`src/rtl/uart_rx_if.sv`:
```
// Bundle of the UART receive serial line, frame configuration and receive results.
// Result semantics: there is no ready. o_rx_data_valid, o_rx_par_err and
// o_rx_stop_err are single-cycle pulses. The consumer must take o_rx_data in
// the cycle o_rx_data_valid is high; o_rx_data then holds until the next good frame.
interface uart_rx_if #(
    parameter int DATA_WIDTH     = 8,
    parameter int PRESCALE_WIDTH = 6
);
    logic                      i_rx_serial_in;
    logic [PRESCALE_WIDTH-1:0] i_rx_prescale;
    logic                      i_rx_par_en;
    logic                      i_rx_par_typ;
    logic [DATA_WIDTH-1:0]     o_rx_data;
    logic                      o_rx_data_valid;
    logic                      o_rx_par_err;
    logic                      o_rx_stop_err;
    logic                      o_rx_busy;
    logic [2:0]                o_rx_state;      // debug view of the receive FSM

    // master drives the line and configuration and observes the results
    modport master (
        output i_rx_serial_in, i_rx_prescale, i_rx_par_en, i_rx_par_typ,
        input  o_rx_data, o_rx_data_valid, o_rx_par_err, o_rx_stop_err,
        input  o_rx_busy, o_rx_state
    );

    // slave is the receiver itself
    modport slave (
        input  i_rx_serial_in, i_rx_prescale, i_rx_par_en, i_rx_par_typ,
        output o_rx_data, o_rx_data_valid, o_rx_par_err, o_rx_stop_err,
        output o_rx_busy, o_rx_state
    );
endinterface

```
`src/rtl/uart_rx.sv`:
```
// UART receiver: oversamples the serial line with the system clock, majority-
// votes three mid-bit samples, and delivers each good frame as a parallel word
// with a one-cycle valid pulse. Parity and framing errors pulse separately.
module uart_rx #(
    parameter int DATA_WIDTH     = 8,
    parameter int PRESCALE_WIDTH = 6
) (
    input logic      i_rx_clk,
    input logic      i_rx_rst_n,
    uart_rx_if.slave rx
);
    localparam int BW = (DATA_WIDTH > 1) ? $clog2(DATA_WIDTH) : 1;
    localparam logic [BW-1:0] LAST_BIT = BW'(DATA_WIDTH - 1);
    localparam int PW = PRESCALE_WIDTH;

    typedef enum logic [2:0] {
        IDLE   = 3'd0,
        START  = 3'd1,
        DATA   = 3'd2,
        PARITY = 3'd3,
        STOP   = 3'd4
    } state_t;

    state_t                state;
    state_t                state_next;
    logic                  sync1;
    logic                  sin;
    logic [PW-1:0]         p_in;
    logic [PW-1:0]         p_eff;
    logic [PW-1:0]         p_cfg;
    logic [PW-1:0]         half;
    logic [PW-1:0]         edge_cnt;
    logic                  pen_cfg;
    logic                  ptyp_cfg;
    logic [BW-1:0]         bit_cnt;
    logic [DATA_WIDTH-1:0] shreg;
    logic [2:0]            smp;
    logic                  live;
    logic                  maj;
    logic                  bit_end;
    logic                  start_det;
    logic                  par_calc;
    logic                  par_fail;
    logic                  evt_valid;
    logic                  evt_par;
    logic                  evt_stop;
    logic                  pend_valid;
    logic                  pend_par;
    logic                  pend_stop;
    logic [DATA_WIDTH-1:0] data_pend;
    logic [DATA_WIDTH-1:0] data_q;
    logic                  valid_q;
    logic                  par_err_q;
    logic                  stop_err_q;

    // Bit 0 of the prescale is dropped (even P) and anything below 4 is raised to 4.
    assign p_in      = rx.i_rx_prescale & ~PW'(1);
    assign p_eff     = (p_in < PW'(4)) ? PW'(4) : p_in;
    assign half      = p_cfg >> 1;
    assign bit_end   = (edge_cnt == p_cfg - PW'(1));
    assign start_det = (state == IDLE) && !sin;
    assign par_calc  = (^shreg) ^ ptyp_cfg;

    // With P = 4 the third sample lands on the decision cycle, so it is taken live.
    assign live = (edge_cnt == half + PW'(1)) ? sin : smp[2];
    assign maj  = (smp[0] & smp[1]) | (smp[0] & live) | (smp[1] & live);

    // Two-flop synchronizer; idles high so reset never looks like a start bit.
    always_ff @(posedge i_rx_clk) begin
        if (!i_rx_rst_n) begin
            sync1 <= 1'b1;
            sin   <= 1'b1;
        end else begin
            sync1 <= rx.i_rx_serial_in;
            sin   <= sync1;
        end
    end

    // FSM state register.
    always_ff @(posedge i_rx_clk) begin
        if (!i_rx_rst_n) begin
            state <= IDLE;
        end else begin
            state <= state_next;
        end
    end

    // Next-state and per-bit decisions, all taken on the last clock of a bit.
    always_comb begin
        state_next = state;
        evt_valid  = 1'b0;
        evt_par    = 1'b0;
        evt_stop   = 1'b0;
        case (state)
            IDLE: begin
                if (!sin) state_next = START;
            end
            START: begin
                if (bit_end) state_next = maj ? IDLE : DATA;
            end
            DATA: begin
                if (bit_end && (bit_cnt == LAST_BIT)) state_next = pen_cfg ? PARITY : STOP;
            end
            PARITY: begin
                if (bit_end) begin
                    state_next = STOP;
                    evt_par    = (maj != par_calc);
                end
            end
            STOP: begin
                if (bit_end) begin
                    state_next = IDLE;
                    if (!maj) evt_stop = 1'b1;
                    else if (!par_fail) evt_valid = 1'b1;
                end
            end
            default: state_next = IDLE;
        endcase
    end

    // Bit timing counters, mid-bit samples, shift register and frame configuration.
    always_ff @(posedge i_rx_clk) begin
        if (!i_rx_rst_n) begin
            edge_cnt <= '0;
            bit_cnt  <= '0;
            shreg    <= '0;
            smp      <= 3'b111;
            p_cfg    <= PW'(4);
            pen_cfg  <= 1'b0;
            ptyp_cfg <= 1'b0;
            par_fail <= 1'b0;
        end else if (start_det) begin
            // The detection cycle is edge_cnt 0, so START begins at 1.
            edge_cnt <= PW'(1);
            bit_cnt  <= '0;
            p_cfg    <= p_eff;
            pen_cfg  <= rx.i_rx_par_en;
            ptyp_cfg <= rx.i_rx_par_typ;
            par_fail <= 1'b0;
        end else if (state != IDLE) begin
            edge_cnt <= bit_end ? '0 : edge_cnt + PW'(1);
            if (edge_cnt == half - PW'(1)) smp[0] <= sin;
            if (edge_cnt == half)          smp[1] <= sin;
            if (edge_cnt == half + PW'(1)) smp[2] <= sin;
            if ((state == DATA) && bit_end) begin
                shreg   <= (shreg >> 1) | (DATA_WIDTH'(maj) << (DATA_WIDTH - 1));
                bit_cnt <= (bit_cnt == LAST_BIT) ? '0 : bit_cnt + BW'(1);
            end
            if (evt_par) par_fail <= 1'b1;
        end else begin
            edge_cnt <= '0;
        end
    end

    // Event pulses pass through one holding stage before the outputs, which
    // places them one cycle after the FSM is already back in IDLE.
    always_ff @(posedge i_rx_clk) begin
        if (!i_rx_rst_n) begin
            pend_valid <= 1'b0;
            pend_par   <= 1'b0;
            pend_stop  <= 1'b0;
            data_pend  <= '0;
            data_q     <= '0;
            valid_q    <= 1'b0;
            par_err_q  <= 1'b0;
            stop_err_q <= 1'b0;
        end else begin
            pend_valid <= evt_valid;
            pend_par   <= evt_par;
            pend_stop  <= evt_stop;
            if (evt_valid) data_pend <= shreg;
            valid_q    <= pend_valid;
            par_err_q  <= pend_par;
            stop_err_q <= pend_stop;
            if (pend_valid) data_q <= data_pend;
        end
    end

    assign rx.o_rx_data       = data_q;
    assign rx.o_rx_data_valid = valid_q;
    assign rx.o_rx_par_err    = par_err_q;
    assign rx.o_rx_stop_err   = stop_err_q;
    assign rx.o_rx_busy       = (state != IDLE) || pend_valid || pend_stop;
    assign rx.o_rx_state      = state;
endmodule

```
`src/flat_wrapper.sv`:
```
// flat-port wrapper written by rule: the top's interface ports become plain ports
module uart_rx_flat 
#(
    parameter int DATA_WIDTH     = 8,
    parameter int PRESCALE_WIDTH = 6
)
  (i_rx_clk, i_rx_rst_n, rx_i_rx_serial_in, rx_i_rx_prescale, rx_i_rx_par_en, rx_i_rx_par_typ, rx_o_rx_data, rx_o_rx_data_valid, rx_o_rx_par_err, rx_o_rx_stop_err, rx_o_rx_busy, rx_o_rx_state);
  uart_rx_if #(.DATA_WIDTH(DATA_WIDTH), .PRESCALE_WIDTH(PRESCALE_WIDTH)) rx_i ();
  input logic i_rx_clk;
  input logic i_rx_rst_n;
  input wire logic [$bits(rx_i.i_rx_serial_in)-1:0] rx_i_rx_serial_in;
  input wire logic [$bits(rx_i.i_rx_prescale)-1:0] rx_i_rx_prescale;
  input wire logic [$bits(rx_i.i_rx_par_en)-1:0] rx_i_rx_par_en;
  input wire logic [$bits(rx_i.i_rx_par_typ)-1:0] rx_i_rx_par_typ;
  output wire logic [$bits(rx_i.o_rx_data)-1:0] rx_o_rx_data;
  output wire logic [$bits(rx_i.o_rx_data_valid)-1:0] rx_o_rx_data_valid;
  output wire logic [$bits(rx_i.o_rx_par_err)-1:0] rx_o_rx_par_err;
  output wire logic [$bits(rx_i.o_rx_stop_err)-1:0] rx_o_rx_stop_err;
  output wire logic [$bits(rx_i.o_rx_busy)-1:0] rx_o_rx_busy;
  output wire logic [$bits(rx_i.o_rx_state)-1:0] rx_o_rx_state;
  assign rx_i.i_rx_serial_in = rx_i_rx_serial_in;
  assign rx_i.i_rx_prescale = rx_i_rx_prescale;
  assign rx_i.i_rx_par_en = rx_i_rx_par_en;
  assign rx_i.i_rx_par_typ = rx_i_rx_par_typ;
  assign rx_o_rx_data = rx_i.o_rx_data;
  assign rx_o_rx_data_valid = rx_i.o_rx_data_valid;
  assign rx_o_rx_par_err = rx_i.o_rx_par_err;
  assign rx_o_rx_stop_err = rx_i.o_rx_stop_err;
  assign rx_o_rx_busy = rx_i.o_rx_busy;
  assign rx_o_rx_state = rx_i.o_rx_state;
  uart_rx #(.DATA_WIDTH(DATA_WIDTH), .PRESCALE_WIDTH(PRESCALE_WIDTH)) u_core (.i_rx_clk(i_rx_clk), .i_rx_rst_n(i_rx_rst_n), .rx(rx_i));
endmodule
```
`config.mk`:
```
export PLATFORM = ihp-sg13g2
export DESIGN_NAME = uart_rx_flat
export DESIGN_NICKNAME = d
export VERILOG_FILES = /design/src/rtl/uart_rx_if.sv /design/src/rtl/uart_rx.sv /design/src/flat_wrapper.sv
export SDC_FILE = /design/constraint.sdc
export NUM_CORES = 1
export LEC_CHECK = 0
export BUFFER_PORTS_ARGS = -buffer_cell sg13g2_buf_2
export CORE_ASPECT_RATIO = 1.5
export CORE_MARGIN = 24
export CORE_UTILIZATION = 64
export DETAILED_ROUTE_END_ITERATION = 16
export PLACE_DENSITY = 0.94
export SYNTH_ARGS = -nofsm -noshare
export SYNTH_HDL_FRONTEND = slang
export SYNTH_SLANG_ARGS = --single-unit
```
`constraint.sdc`:
```
create_clock -name i_rx_clk -period 4.8 [get_ports i_rx_clk]
set_input_delay 0.72 -clock i_rx_clk [delete_from_list [all_inputs] [get_ports i_rx_clk]]
set_output_delay 0.72 -clock i_rx_clk [all_outputs]
set_load 0.02 [all_outputs]
```
==> results.py, run 1 <==
metrics = {
    "run_status": {
        "status": "finished clean",
    },
    "sta": {
        "setup_tns_ns": 0,
        "layout_worst_path_cycle_share": 0.4016,
        "unrepaired_setup_endpoints_after_global_routing": "no",
        "worst_slew_pin_slew_ns": 0.3348,
        "fanout_violations": 0,
        "fin_worst_skew_ns": 0.004184,
        "timing.fmax_mhz": 518.8,
        "timing.final.hold_violations": 0,
        "holdWs_ns": 0.2726,
        "final_period_minus_worst_setup_slack_ns": 1.928,
        "slew_headroom": 0.8665,
        "final-setup-viol-count": 0,
        "final-max-slew-violation-count": 0,
    },
    "yosys": {
        "postSynthCellCount": 326,
        "combined_area_of_all_synthesized_cells_um2": 5436,
        "synth_seq_cells": 55,
        "synth.distinct_cells": 30,
        "yosysSeqAreaShare": 0.4957,
        "yosys_warnings": 1,
        "postSynthAreaPerCell_um2": 16.67,
    },
    "die": {
        "design.die.area_um2": 19830,
        "row_count": 29,
        "start_util": 0.6622,
        "floorplan.tapcells": 0,
        "core-area_um2": 8208,
        "floorplan.io_pins": 26,
        "die_w_um": 123.3,
        "die_h_um": 160.9,
    },
    "grt": {
        "grt_use_total": 0.06247,
        "grt_max_degree": 9,
        "grt_pass1_wl_mm": 14.19,
        "initial_antenna_violation_count": 0,
        "first_global_vias": 2334,
        "grt_overflow": 0,
    },
    "cells_and_area": {
        "seq_area_um2": 2694,
        "final_cell_count_no_fill": 414,
        "num-nets-final": 426,
        "insertedDiodeCount": 0,
        "fill_cells": 351,
        "layout-drive-gt1-share": 0.1087,
        "multiInputGateArea_um2": 2509,
        "area_delta_synth_final_pct": 12.75,
    },
    "route": {
        "drt_first_iter_violations": 233,
        "detail_route.drc_violations": 0,
        "wire_per_inst_um": 20.54,
        "drtAntennaViolNets": 0,
        "detail_route.wirelength_mm": 8.503,
        "num_vias": 2333,
        "via_per_inst": 5.635,
        "detailedRoute.firstPassIterationCount": 4,
    },
    "clock_tree": {
        "tritoncts": "done",
        "post_cts_resize_count": 0,
        "cts_max_path_buffers": 2,
        "clock_sink_count": 55,
        "cts_buffers": 9,
        "post-cts-setup-buffer-count": 0,
        "clk_latency_ns": 0.23,
        "cts_hold_buf": 0,
        "clkTransAtPathRegs_ns": 0.05,
        "cts-root-buf": "buf_4",
        "ctsHtreeMaxLevel": 3,
    },
    "placed_design": {
        "total_half_perimeter_wirelength_after_legalization_and_detailed_placement_mm": 6.500,
        "portBuffers": 24,
        "placedCellCount": 404,
        "gp_congestion": 0.4882,
    },
    "pwr": {
        "internal-power_uw": 696.3,
        "irDropWorstVdd_uv": 1313,
        "power_density_nw_per_um2": 132.9,
        "total_leakage_power_uw": 0.1624,
        "seq_pwr_share": 0.760,
        "clkPwrFrac": 0.200,
        "total_switching_power_uw": 117.9,
        "combinational_power_share": 0.040,
        "p_sw_frac": 0.1447,
    },
    "run": {
        "cap_violations": 0,
    },
    "critical_path": {
        "crit_path_start_kind": "flop",
        "arrival_ns": 1.21,
        "worstPathRequired_ns": 4.08,
        "critical_path_capture_point_type": "primary output",
        "critical_path_peak_fanout": 8,
        "crit_type": "flop to primary output",
    },
    "min_path": {
        "min_path_type": "flop to flop",
    },
}
critical path, stage by stage (launching register included):
cell	delay [ns]
dfrbpq_1	0.25
nor2_1	0.16
nand2_1	0.26
or3_1	0.19
buf_2	0.10
sequential cells by signal (all words and copies together), names as in the netlist, 3 cells and up:
signal / cells
u_core.p_cfg: 5
u_core.rx.o_rx_state: 3
u_core.smp: 3
u_core.edge_cnt: 6
u_core.bit_cnt: 3
u_core.data_pend: 8
u_core.rx.o_rx_data: 8
u_core.shreg: 8
routing by layer:
metal	wire length, um	global-route usage
Metal2	5156	0.1834
Metal3	3071	0.07977
Metal4	275	0
Metal5	0	0
metrics by stage:
| step | total power, uW | setup slack (ns) | util | area, um^2 |
|---|---|---|---|---|
| 2_1_floorplan | 649.6 | 3.110 | - | 5828 |
| 3_3_place_gp | 657.2 | 2.944 | 0.7301 | 5993 |
| 3_5_place_dp | 658.8 | 2.897 | 0.7301 | 5993 |
| 4_1_cts | 818.4 | 2.864 | 0.7467 | 6129 |
| 5_1_grt | 839.4 | 2.707 | 0.7467 | 6129 |
| 6_report | 814.3 | 2.872 | 0.7467 | 6129 |
worst paths after layout:
check                                                          start                                 to  slack, ns  depth (start not counted)
worst max-delay path            u_core.rx.o_rx_state[0]$_SDFFE_PN0P_                       rx_o_rx_busy       2.87                          4
worst min-delay path                      u_core.pend_par$_SDFF_PN0_  u_core.rx.o_rx_par_err$_SDFF_PN0_       0.27                          1
worst max register to register          u_core.p_cfg[2]$_SDFFE_PN1P_   u_core.data_pend[2]$_SDFFE_PN0P_       2.88                          9
worst min register to register            u_core.pend_par$_SDFF_PN0_  u_core.rx.o_rx_par_err$_SDFF_PN0_       0.27                          1
synth_stat cells, drive strengths merged:
library cell	n	area [um^2]
xnor2	18	261.3
tiehi	1	7.258
a21oi	27	244.9
nor4	4	43.55
nand3	7	63.50
nor3	6	76.20
or2	6	54.43
xor2	8	116.1
a22oi	4	43.39
or3	2	25.40
a21o	1	12.70
o21ai	10	90.72
and2	23	208.7
mux2	15	288.5
dfrbpq	55	2694
inv	9	48.99
buf	17	176.0
and4	4	58.06
nand3b	6	76.20
nand2	36	261.3
and3	1	12.70
nor2	23	166.9
nand2b	23	208.7
nand4	8	87.09
nor2b	12	108.9
cell type report:
type	instances	share of cell area
clock buffers	9	0.02131
clock inverters	1	0.0008881
inverters	9	0.007993
multi-input cells	244	0.4094
flip-flops and latches	55	0.4396
tie cells	55	0.06513
repair buffers	41	0.05565
power groups by stage:
| stage | clock network [uW] | logic [uW] | registers [uW] |
|---|---|---|---|
| 6_report | 163 | 32.6 | 619 |
| 5_1_grt | 185 | 36.8 | 618 |
| 4_1_cts | 169 | 31.4 | 618 |
| 3_5_place_dp | 0 | 31.3 | 627 |
| 3_3_place_gp | 0 | 30.0 | 627 |
| 2_1_floorplan | 0 | 23.2 | 626 |
logic make-up (layout without fill, tap and decap cells):
logic type / after synthesis / in the layout / share of synthesized area
AO/OA/AOI/OAI: 42 / 42 / 0.07207
AND/OR/NAND/NOR: 161 / 161 / 0.2670
buffers and inverters: 26 / 60 / 0.04139
multiplexers: 15 / 15 / 0.05307
other: 1 / 55 / 0.001335
flip-flops: 55 / 55 / 0.4957
XOR/XNOR: 26 / 26 / 0.06943
placed cells by master, fill, tap and decap left out:
cell type / count
and2_1: 23
nand2_1: 36
nor3_2: 3
nor2b_1: 12
buf_1: 17
nand4_1: 8
and3_1: 1
nor4_1: 4
mux2_1: 6
a21oi_1: 27
and4_1: 4
buf_2: 24
tiehi: 55
nand2b_1: 23
xor2_1: 8
mux2_2: 9
or3_1: 2
buf_4: 9
nand3b_1: 6
nor3_1: 3
inv_1: 10
a21o_1: 1
xnor2_1: 18
o21ai_1: 10
nor2_1: 23
nand3_1: 7
or2_1: 6
dfrbpq_1: 55
a22oi_1: 4
Note: power is estimated with default switching activity, not from simulation.
==> run 2, diff against run 1 <==
--- a/config.mk
+++ b/config.mk
@@ -8,9 +8,9 @@
 export BUFFER_PORTS_ARGS = -buffer_cell sg13g2_buf_2
 export CORE_ASPECT_RATIO = 1.5
 export CORE_MARGIN = 24
-export CORE_UTILIZATION = 64
+export CORE_UTILIZATION = 59
 export DETAILED_ROUTE_END_ITERATION = 16
-export PLACE_DENSITY = 0.94
+export PLACE_DENSITY = 0.88
 export SYNTH_ARGS = -nofsm -noshare
 export SYNTH_HDL_FRONTEND = slang
 export SYNTH_SLANG_ARGS = --single-unit
==> constraint.sdc (replaced) <==
create_clock -name i_rx_clk -period 1.88 [get_ports i_rx_clk]
set_input_delay 0.282 -clock i_rx_clk [delete_from_list [all_inputs] [get_ports i_rx_clk]]
set_output_delay 0.282 -clock i_rx_clk [all_outputs]
set_load 0.02 [all_outputs]
==> run 2 against run 1 <==
  * Wire length increased by 0.61%
  * Clock power rose to 2.5 times the previous value
  * Global-route usage down 0.24 points
  * Non-clock buffer count is 8 higher
  * Register-to-register slack got worse by 2.7 ns
  * Via count is 0.51% lower
  * Clock skew about the same
  * Sequential power rose to 2.6 times the previous value
  * Sequential share of layout area shrank 0.49 points
  * Critical path type is now flop to flop
  * Largest cell class unchanged
  * Largest power group unchanged
  * Highest routed layer unchanged
==> results.py, run 2 (same netlist as run 1, synthesis figures left out) <==
metrics = {
    "run_status": {
        "status": "finished clean",
    },
    "sta": {
        "layout_worst_path_cycle_share": 0.9265,
        "final-setup-viol-count": 0,
        "fin_worst_skew_ns": 0.004421,
        "setup_tns_ns": 0,
        "worst_slew_pin_slew_ns": 0.2384,
        "unrepaired_setup_endpoints_after_global_routing": "no",
        "fanout_violations": 0,
        "slew_headroom": 0.9049,
        "timing.final.hold_violations": 0,
        "final-max-slew-violation-count": 0,
        "final_period_minus_worst_setup_slack_ns": 1.742,
        "timing.fmax_mhz": 574.1,
    },
    "route": {
        "wire_per_inst_um": 20.27,
        "drt_first_iter_violations": 152,
        "via_per_inst": 5.500,
        "detail_route.wirelength_mm": 8.555,
        "num_vias": 2321,
        "drtAntennaViolNets": 0,
        "detail_route.drc_violations": 0,
        "metal3_length_mm": 2.992,
        "detailedRoute.firstPassIterationCount": 4,
        "drt-metal2-wl_mm": 5.321,
        "total_length_of_routed_metal4_wires_um": 241,
    },
    "clock_tree": {
        "clock_sink_count": 55,
        "cts-root-buf": "buf_4",
        "clk_latency_ns": 0.23,
        "cts_hold_buf": 0,
        "cts_max_path_buffers": 2,
        "cts_buffers": 9,
        "clkTransAtPathRegs_ns": 0.05,
        "ctsHtreeMaxLevel": 3,
        "tritoncts": "done",
    },
    "critical_path": {
        "crit_type": "flop to flop",
        "maximum_cell_stage_delay_along_the_critical_path_ns": 0.26,
        "capturing_point_of_the_worst_reg2reg_path": "u_core.pend_par$_SDFF_PN0_",
        "register_to_register_path_setup_slack_ns": 0.14,
        "timing.critical_path.slowest_stage_cell": "dfrbpq_1",
        "critical_path_capture_point_type": "flop",
        "r2r_cells": 10,
        "regToRegStartpoint": "u_core.p_cfg[4]$_SDFFE_PN0P_",
        "crit_path_start_kind": "flop",
        "worstPathRequired_ns": 1.99,
        "critical_path_peak_fanout": 6,
        "arrival_ns": 1.85,
        "critical_path.cell_chain": "nand4_1 -> buf_2 -> mux2_1 -> a22oi_1 -> nand3b_1 -> a21o_1 -> and4_1 -> buf_2 -> xor2_1 -> and4_1",
    },
    "die": {
        "core-area_um2": 8872,
        "start_util": 0.6127,
        "design.die.area_um2": 20920,
        "die_h_um": 165.6,
        "floorplan.io_pins": 26,
        "row_count": 30,
        "floorplan.tapcells": 0,
        "die_w_um": 126.4,
    },
    "grt": {
        "grt_max_degree": 9,
        "grt_pass1_wl_mm": 14.12,
        "initial_antenna_violation_count": 0,
        "first_global_vias": 2291,
        "grt_use_total": 0.06006,
        "grt_overflow": 0,
    },
    "placed_design": {
        "postPlaceCellArea_um2": 6029,
        "gp_congestion": 0.4949,
        "portBuffers": 24,
        "total_half_perimeter_wirelength_after_legalization_and_detailed_placement_mm": 6.717,
    },
    "pwr": {
        "power_density_nw_per_um2": 335.3,
        "total_leakage_power_uw": 0.1931,
        "irDropWorstVdd_uv": 5938,
    },
    "cells_and_area": {
        "layout-drive-gt1-share": 0.1185,
        "num-nets-final": 434,
        "postLayoutCellArea_um2": 6202,
        "most_common_cell_after_layout_fill_and_taps_aside": "tiehi",
        "seq_area_um2": 2696,
        "multiInputGateArea_um2": 2509,
        "area_delta_synth_final_pct": 14.09,
        "insertedDiodeCount": 0,
        "fill_cells": 433,
        "most_frequent_cells_in_the_layout": "55 x tiehi, 54 x dfrbpq_1, 36 x nand2_1",
    },
    "min_path": {
        "hp-start": "rx_i_rx_serial_in",
        "hold_depth": 2,
        "min_path_type": "primary input to flop",
        "hold-path-endpoint": "u_core.sync1$_SDFF_PN1_",
    },
    "run": {
        "cap_violations": 0,
    },
}
run 2: cell count changes in the layout (fill, tap and decap cells not counted):
cell,change
buf_1,+4
buf_2,+3
buf_4,+1
dfrbpq_1,-1
dfrbpq_2,+1
run 2: worst max path at each step:
stage,from,endpoint,slack [ns],cells after the start
2_1_floorplan,u_core.p_cfg[3]$_SDFFE_PN0P_,u_core.data_pend[0]$_SDFFE_PN0P_,0.19,10
3_3_place_gp,u_core.p_cfg[2]$_SDFFE_PN1P_,u_core.pend_par$_SDFF_PN0_,0.13,9
3_5_place_dp,u_core.p_cfg[2]$_SDFFE_PN1P_,u_core.pend_par$_SDFF_PN0_,0.06,9
4_1_cts,u_core.p_cfg[2]$_SDFFE_PN1P_,u_core.pend_par$_SDFF_PN0_,0.06,9
5_1_grt,u_core.p_cfg[4]$_SDFFE_PN0P_,u_core.pend_par$_SDFF_PN0_,0.01,10
6_report,u_core.p_cfg[4]$_SDFFE_PN0P_,u_core.pend_par$_SDFF_PN0_,0.14,10
run 2: power by group:
part	total (uW)	internal [uW]	switching, uW
registers	1580	1570	7.45
logic	85.2	29.9	55.2
clock network	415	178	237
run 2: cell type report:
class / count / share of cell area
sequential: 55 / 0.4348
multi-input combinational: 244 / 0.4046
timing repair buffer: 49 / 0.06641
tie: 55 / 0.06437
clock buffer: 9 / 0.02106
inverter: 9 / 0.007899
clock inverter: 1 / 0.0008777
run 2: layer usage:
metal,GRT usage,vias up,part of all wire
Metal1,-,1274,-
Metal2,0.1763,996,0.62
Metal3,0.07585,51,0.35
Metal4,0.001368,0,0.028
Metal5,0,-,0
run 2: repair_timing:
| item | in CTS | in global routing |
|---|---|---|
| resized for setup | 0 | 3 |
| hold endpoints to repair | 0 | 0 |
| setup endpoints to repair | 0 | 12 |
| setup buffers | 0 | 4 |
run 2: through the flow:
stage | power (uW) | hold slack (ns) | cells | worst slack [ns] | util
finish | 2079 | 0.2034 | 422 | 0.1383 | 0.6990
global route | 2147 | 0.1903 | 422 | 0.01178 | 0.6990
CTS | 2089 | 0.1921 | 418 | 0.05715 | 0.6949
detailed placement | 1683 | 0.2637 | 408 | 0.06032 | 0.6796
global placement | 1680 | 0.2579 | 408 | 0.1347 | 0.6796
floorplan | 1658 | 0.2490 | 380 | 0.1898 | -
run 2: worst max-delay path, delay by kind of cell (launching register included):
kind            cells  cell delay, ns
xor+xnor            1            0.11
mux                 1            0.12
simple gates        4            0.61
buf+inv             2            0.25
compound gates      2            0.28
flops               1            0.26
==> run 3, diff against run 2 <==
--- a/config.mk
+++ b/config.mk
@@ -8,9 +8,9 @@
 export BUFFER_PORTS_ARGS = -buffer_cell sg13g2_buf_2
 export CORE_ASPECT_RATIO = 1.5
 export CORE_MARGIN = 24
-export CORE_UTILIZATION = 59
+export CORE_UTILIZATION = 54
 export DETAILED_ROUTE_END_ITERATION = 16
-export PLACE_DENSITY = 0.88
+export PLACE_DENSITY = 0.85
 export SYNTH_ARGS = -nofsm -noshare
 export SYNTH_HDL_FRONTEND = slang
 export SYNTH_SLANG_ARGS = --single-unit
==> constraint.sdc (replaced) <==
create_clock -name i_rx_clk -period 1.5 [get_ports i_rx_clk]
set_input_delay 0.225 -clock i_rx_clk [delete_from_list [all_inputs] [get_ports i_rx_clk]]
set_output_delay 0.225 -clock i_rx_clk [all_outputs]
set_load 0.02 [all_outputs]
==> run 3 against run 2 <==
  * The run now ends with negative setup slack unresolved
  * Cell count rose by 12%
  * Design area rose by 7.8%
  * Clock skew rose by 0.0010 ns
  * Sequential share of layout area fell by 3.1 points
  * Critical endpoint is now u_core.data_pend[2]$_SDFFE_PN0P_
  * Largest cell class unchanged
==> results.py, run 3 (same netlist as run 1, synthesis figures left out) <==
metrics = {
    "sta": {
        "setup_slack_ns": -0.1011,
        "worst_slew_pin_slew_ns": 0.2309,
        "final-setup-viol-count": 24,
        "final_period_minus_worst_setup_slack_ns": 1.601,
        "final-max-slew-violation-count": 0,
        "slew_headroom": 0.9079,
        "setup_tns_ns": -1.625,
        "layout_worst_path_cycle_share": 1.067,
        "fin_worst_skew_ns": 0.005471,
        "unrepaired_setup_endpoints_after_global_routing": "yes",
        "timing.final.hold_violations": 0,
        "timing.fmax_mhz": 624.6,
        "fanout_violations": 0,
    },
    "pwr": {
        "total_leakage_power_uw": 0.2128,
        "clkPwrFrac": 0.214,
        "combinational_power_share": 0.045,
        "power_density_nw_per_um2": 399.2,
        "irDropWorstVdd_uv": 6068,
        "seq_pwr_share": 0.741,
        "p_sw_frac": 0.1472,
        "internal-power_uw": 2275,
        "total_switching_power_uw": 392.8,
    },
    "clock_tree": {
        "ctsHtreeMaxLevel": 3,
        "cts_hold_buf": 0,
        "clock_sink_count": 55,
        "cts_buffers": 9,
        "tritoncts": "done",
        "clkTransAtPathRegs_ns": 0.05,
        "cts-root-buf": "buf_4",
        "cts_max_path_buffers": 2,
        "clk_latency_ns": 0.24,
    },
    "grt": {
        "grt_overflow": 0,
        "first_global_vias": 2459,
        "grt_use_total": 0.05731,
        "grt_pass1_wl_mm": 14.70,
        "grt_max_degree": 9,
        "initial_antenna_violation_count": 0,
    },
    "die": {
        "floorplan.tapcells": 0,
        "die_h_um": 170.9,
        "design.die.area_um2": 22200,
        "core-area_um2": 9562,
        "die_w_um": 129.9,
        "row_count": 31,
        "floorplan.io_pins": 26,
        "start_util": 0.5685,
    },
    "critical_path": {
        "critical_path_capture_point_type": "flop",
        "path_buf_inv": 1,
        "critical_path_depth": 9,
        "critical_path_peak_fanout": 8,
        "worstPathRequired_ns": 1.62,
        "maximum_cell_stage_delay_along_the_critical_path_ns": 0.21,
        "arrival_ns": 1.72,
        "r2r_cells": 9,
        "critPathTopFamily": "simple AND/OR/NAND/NOR gates",
        "crit_type": "flop to flop",
        "crit_path_start_kind": "flop",
        "timing.critical_path.slowest_stage_cell": "dfrbpq_2",
        "critical_path.cell_chain": "nand4_1 -> mux2_1 -> a22oi_1 -> nand3b_1 -> a21o_1 -> and4_2 -> nor3_2 -> buf_8 -> mux2_2",
    },
    "min_path": {
        "min_path_type": "primary input to flop",
        "hold_depth": 3,
    },
    "route": {
        "detail_route.wirelength_mm": 8.961,
        "dr.max_layer_used": "Metal4",
        "drtAntennaViolNets": 0,
        "drt-metal2-wl_mm": 5.429,
        "wire_per_inst_um": 19.03,
        "detail_route.drc_violations": 0,
        "via_per_inst": 5.327,
        "drt_first_iter_violations": 147,
        "num_vias": 2509,
        "detailedRoute.firstPassIterationCount": 4,
        "metal3_length_mm": 3.150,
        "total_length_of_routed_metal4_wires_um": 381,
    },
    "run_status": {
        "violations": "negative setup slack",
        "status": "complete, but fails checks",
    },
    "cells_and_area": {
        "postLayoutCoreUtil": 0.6989,
        "layout-drive-gt1-share": 0.1592,
        "insertedDiodeCount": 0,
        "area_delta_synth_final_pct": 22.93,
        "num-nets-final": 478,
        "most_frequent_cells_in_the_layout": "58 x buf_1, 55 x tiehi, 53 x dfrbpq_1",
        "postLayoutCellArea_um2": 6682,
        "final_cell_count_no_fill": 471,
        "most_common_cell_after_layout_fill_and_taps_aside": "buf_1",
    },
    "placed_design": {
        "placedCellCount": 443,
        "gp_congestion": 0.4728,
        "total_half_perimeter_wirelength_after_legalization_and_detailed_placement_mm": 7.056,
        "postPlaceCellArea_um2": 6332,
        "portBuffers": 24,
    },
    "run": {
        "cap_violations": 0,
    },
}
==> run 3: repair_timing <==
action / 4_1_cts / 5_1_grt
gates cloned: 0 / 0
pin swaps: 8 / 8
setup buffers: 7 / 6
hold endpoints to repair: 0 / 0
gates resized for setup: 8 / 11
endpoints found under the setup margin: 24 / 28
==> run 3: routing by layer <==
layer	global-route usage	vias up
Metal1	-	1366
Metal2	0.1683	1075
Metal3	0.07284	68
Metal4	0.001047	0
Metal5	0	-
==> run 3: worst register-to-register path: stages, from the launching register on <==
cell and delay, ns:
dfrbpq_2 0.21, nand4_1 0.18, mux2_1 0.19, a22oi_1 0.12, nand3b_1 0.13, a21o_1 0.13
and4_2 0.11, nor3_2 0.12, buf_8 0.12, mux2_2 0.17
==> run 3: cell type report <==
class / instances / area [um^2]
Clock buffer: 14 / 166.9
Clock inverter: 1 / 5.443
Fill cell: 455 / 2879
Inverter: 9 / 48.99
Multi-Input combinational cell: 244 / 2558
Sequential cell: 55 / 2698
Tie cell: 55 / 399.2
Timing Repair Buffer: 93 / 805.6
==> run 3: worst paths after layout <==
kind	startpoint	endpoint	slack (ns)
max	u_core.p_cfg[2]$_SDFFE_PN1P_	u_core.data_pend[2]$_SDFFE_PN0P_	-0.10
min	rx_i_rx_par_typ	u_core.ptyp_cfg$_SDFFE_PN0P_	0.16
max reg2reg	u_core.p_cfg[2]$_SDFFE_PN1P_	u_core.data_pend[2]$_SDFFE_PN0P_	-0.10
min reg2reg	u_core.sync1$_SDFF_PN1_	u_core.sin$_SDFF_PN1_	0.28
==> run 3: power by group through the flow <==
stage	Sequential [uW]	Combinational [uW]	Clock, uW
6_report	1980	121	570
5_1_grt	1970	137	637
4_1_cts	1980	117	592
3_5_place_dp	2010	115	0
3_3_place_gp	2000	110	0
2_1_floorplan	2010	74.1	0
==> run 3: per-stage QoR <==
step	setup slack, ns	power, uW	hold WS (ns)
2_1_floorplan	-0.1712	2079	0.2490
3_3_place_gp	-0.08063	2115	0.2626
3_5_place_dp	-0.1154	2120	0.2659
4_1_cts	-0.07463	2683	0.1469
5_1_grt	-0.2120	2748	0.1492
6_report	-0.1011	2668	0.1581
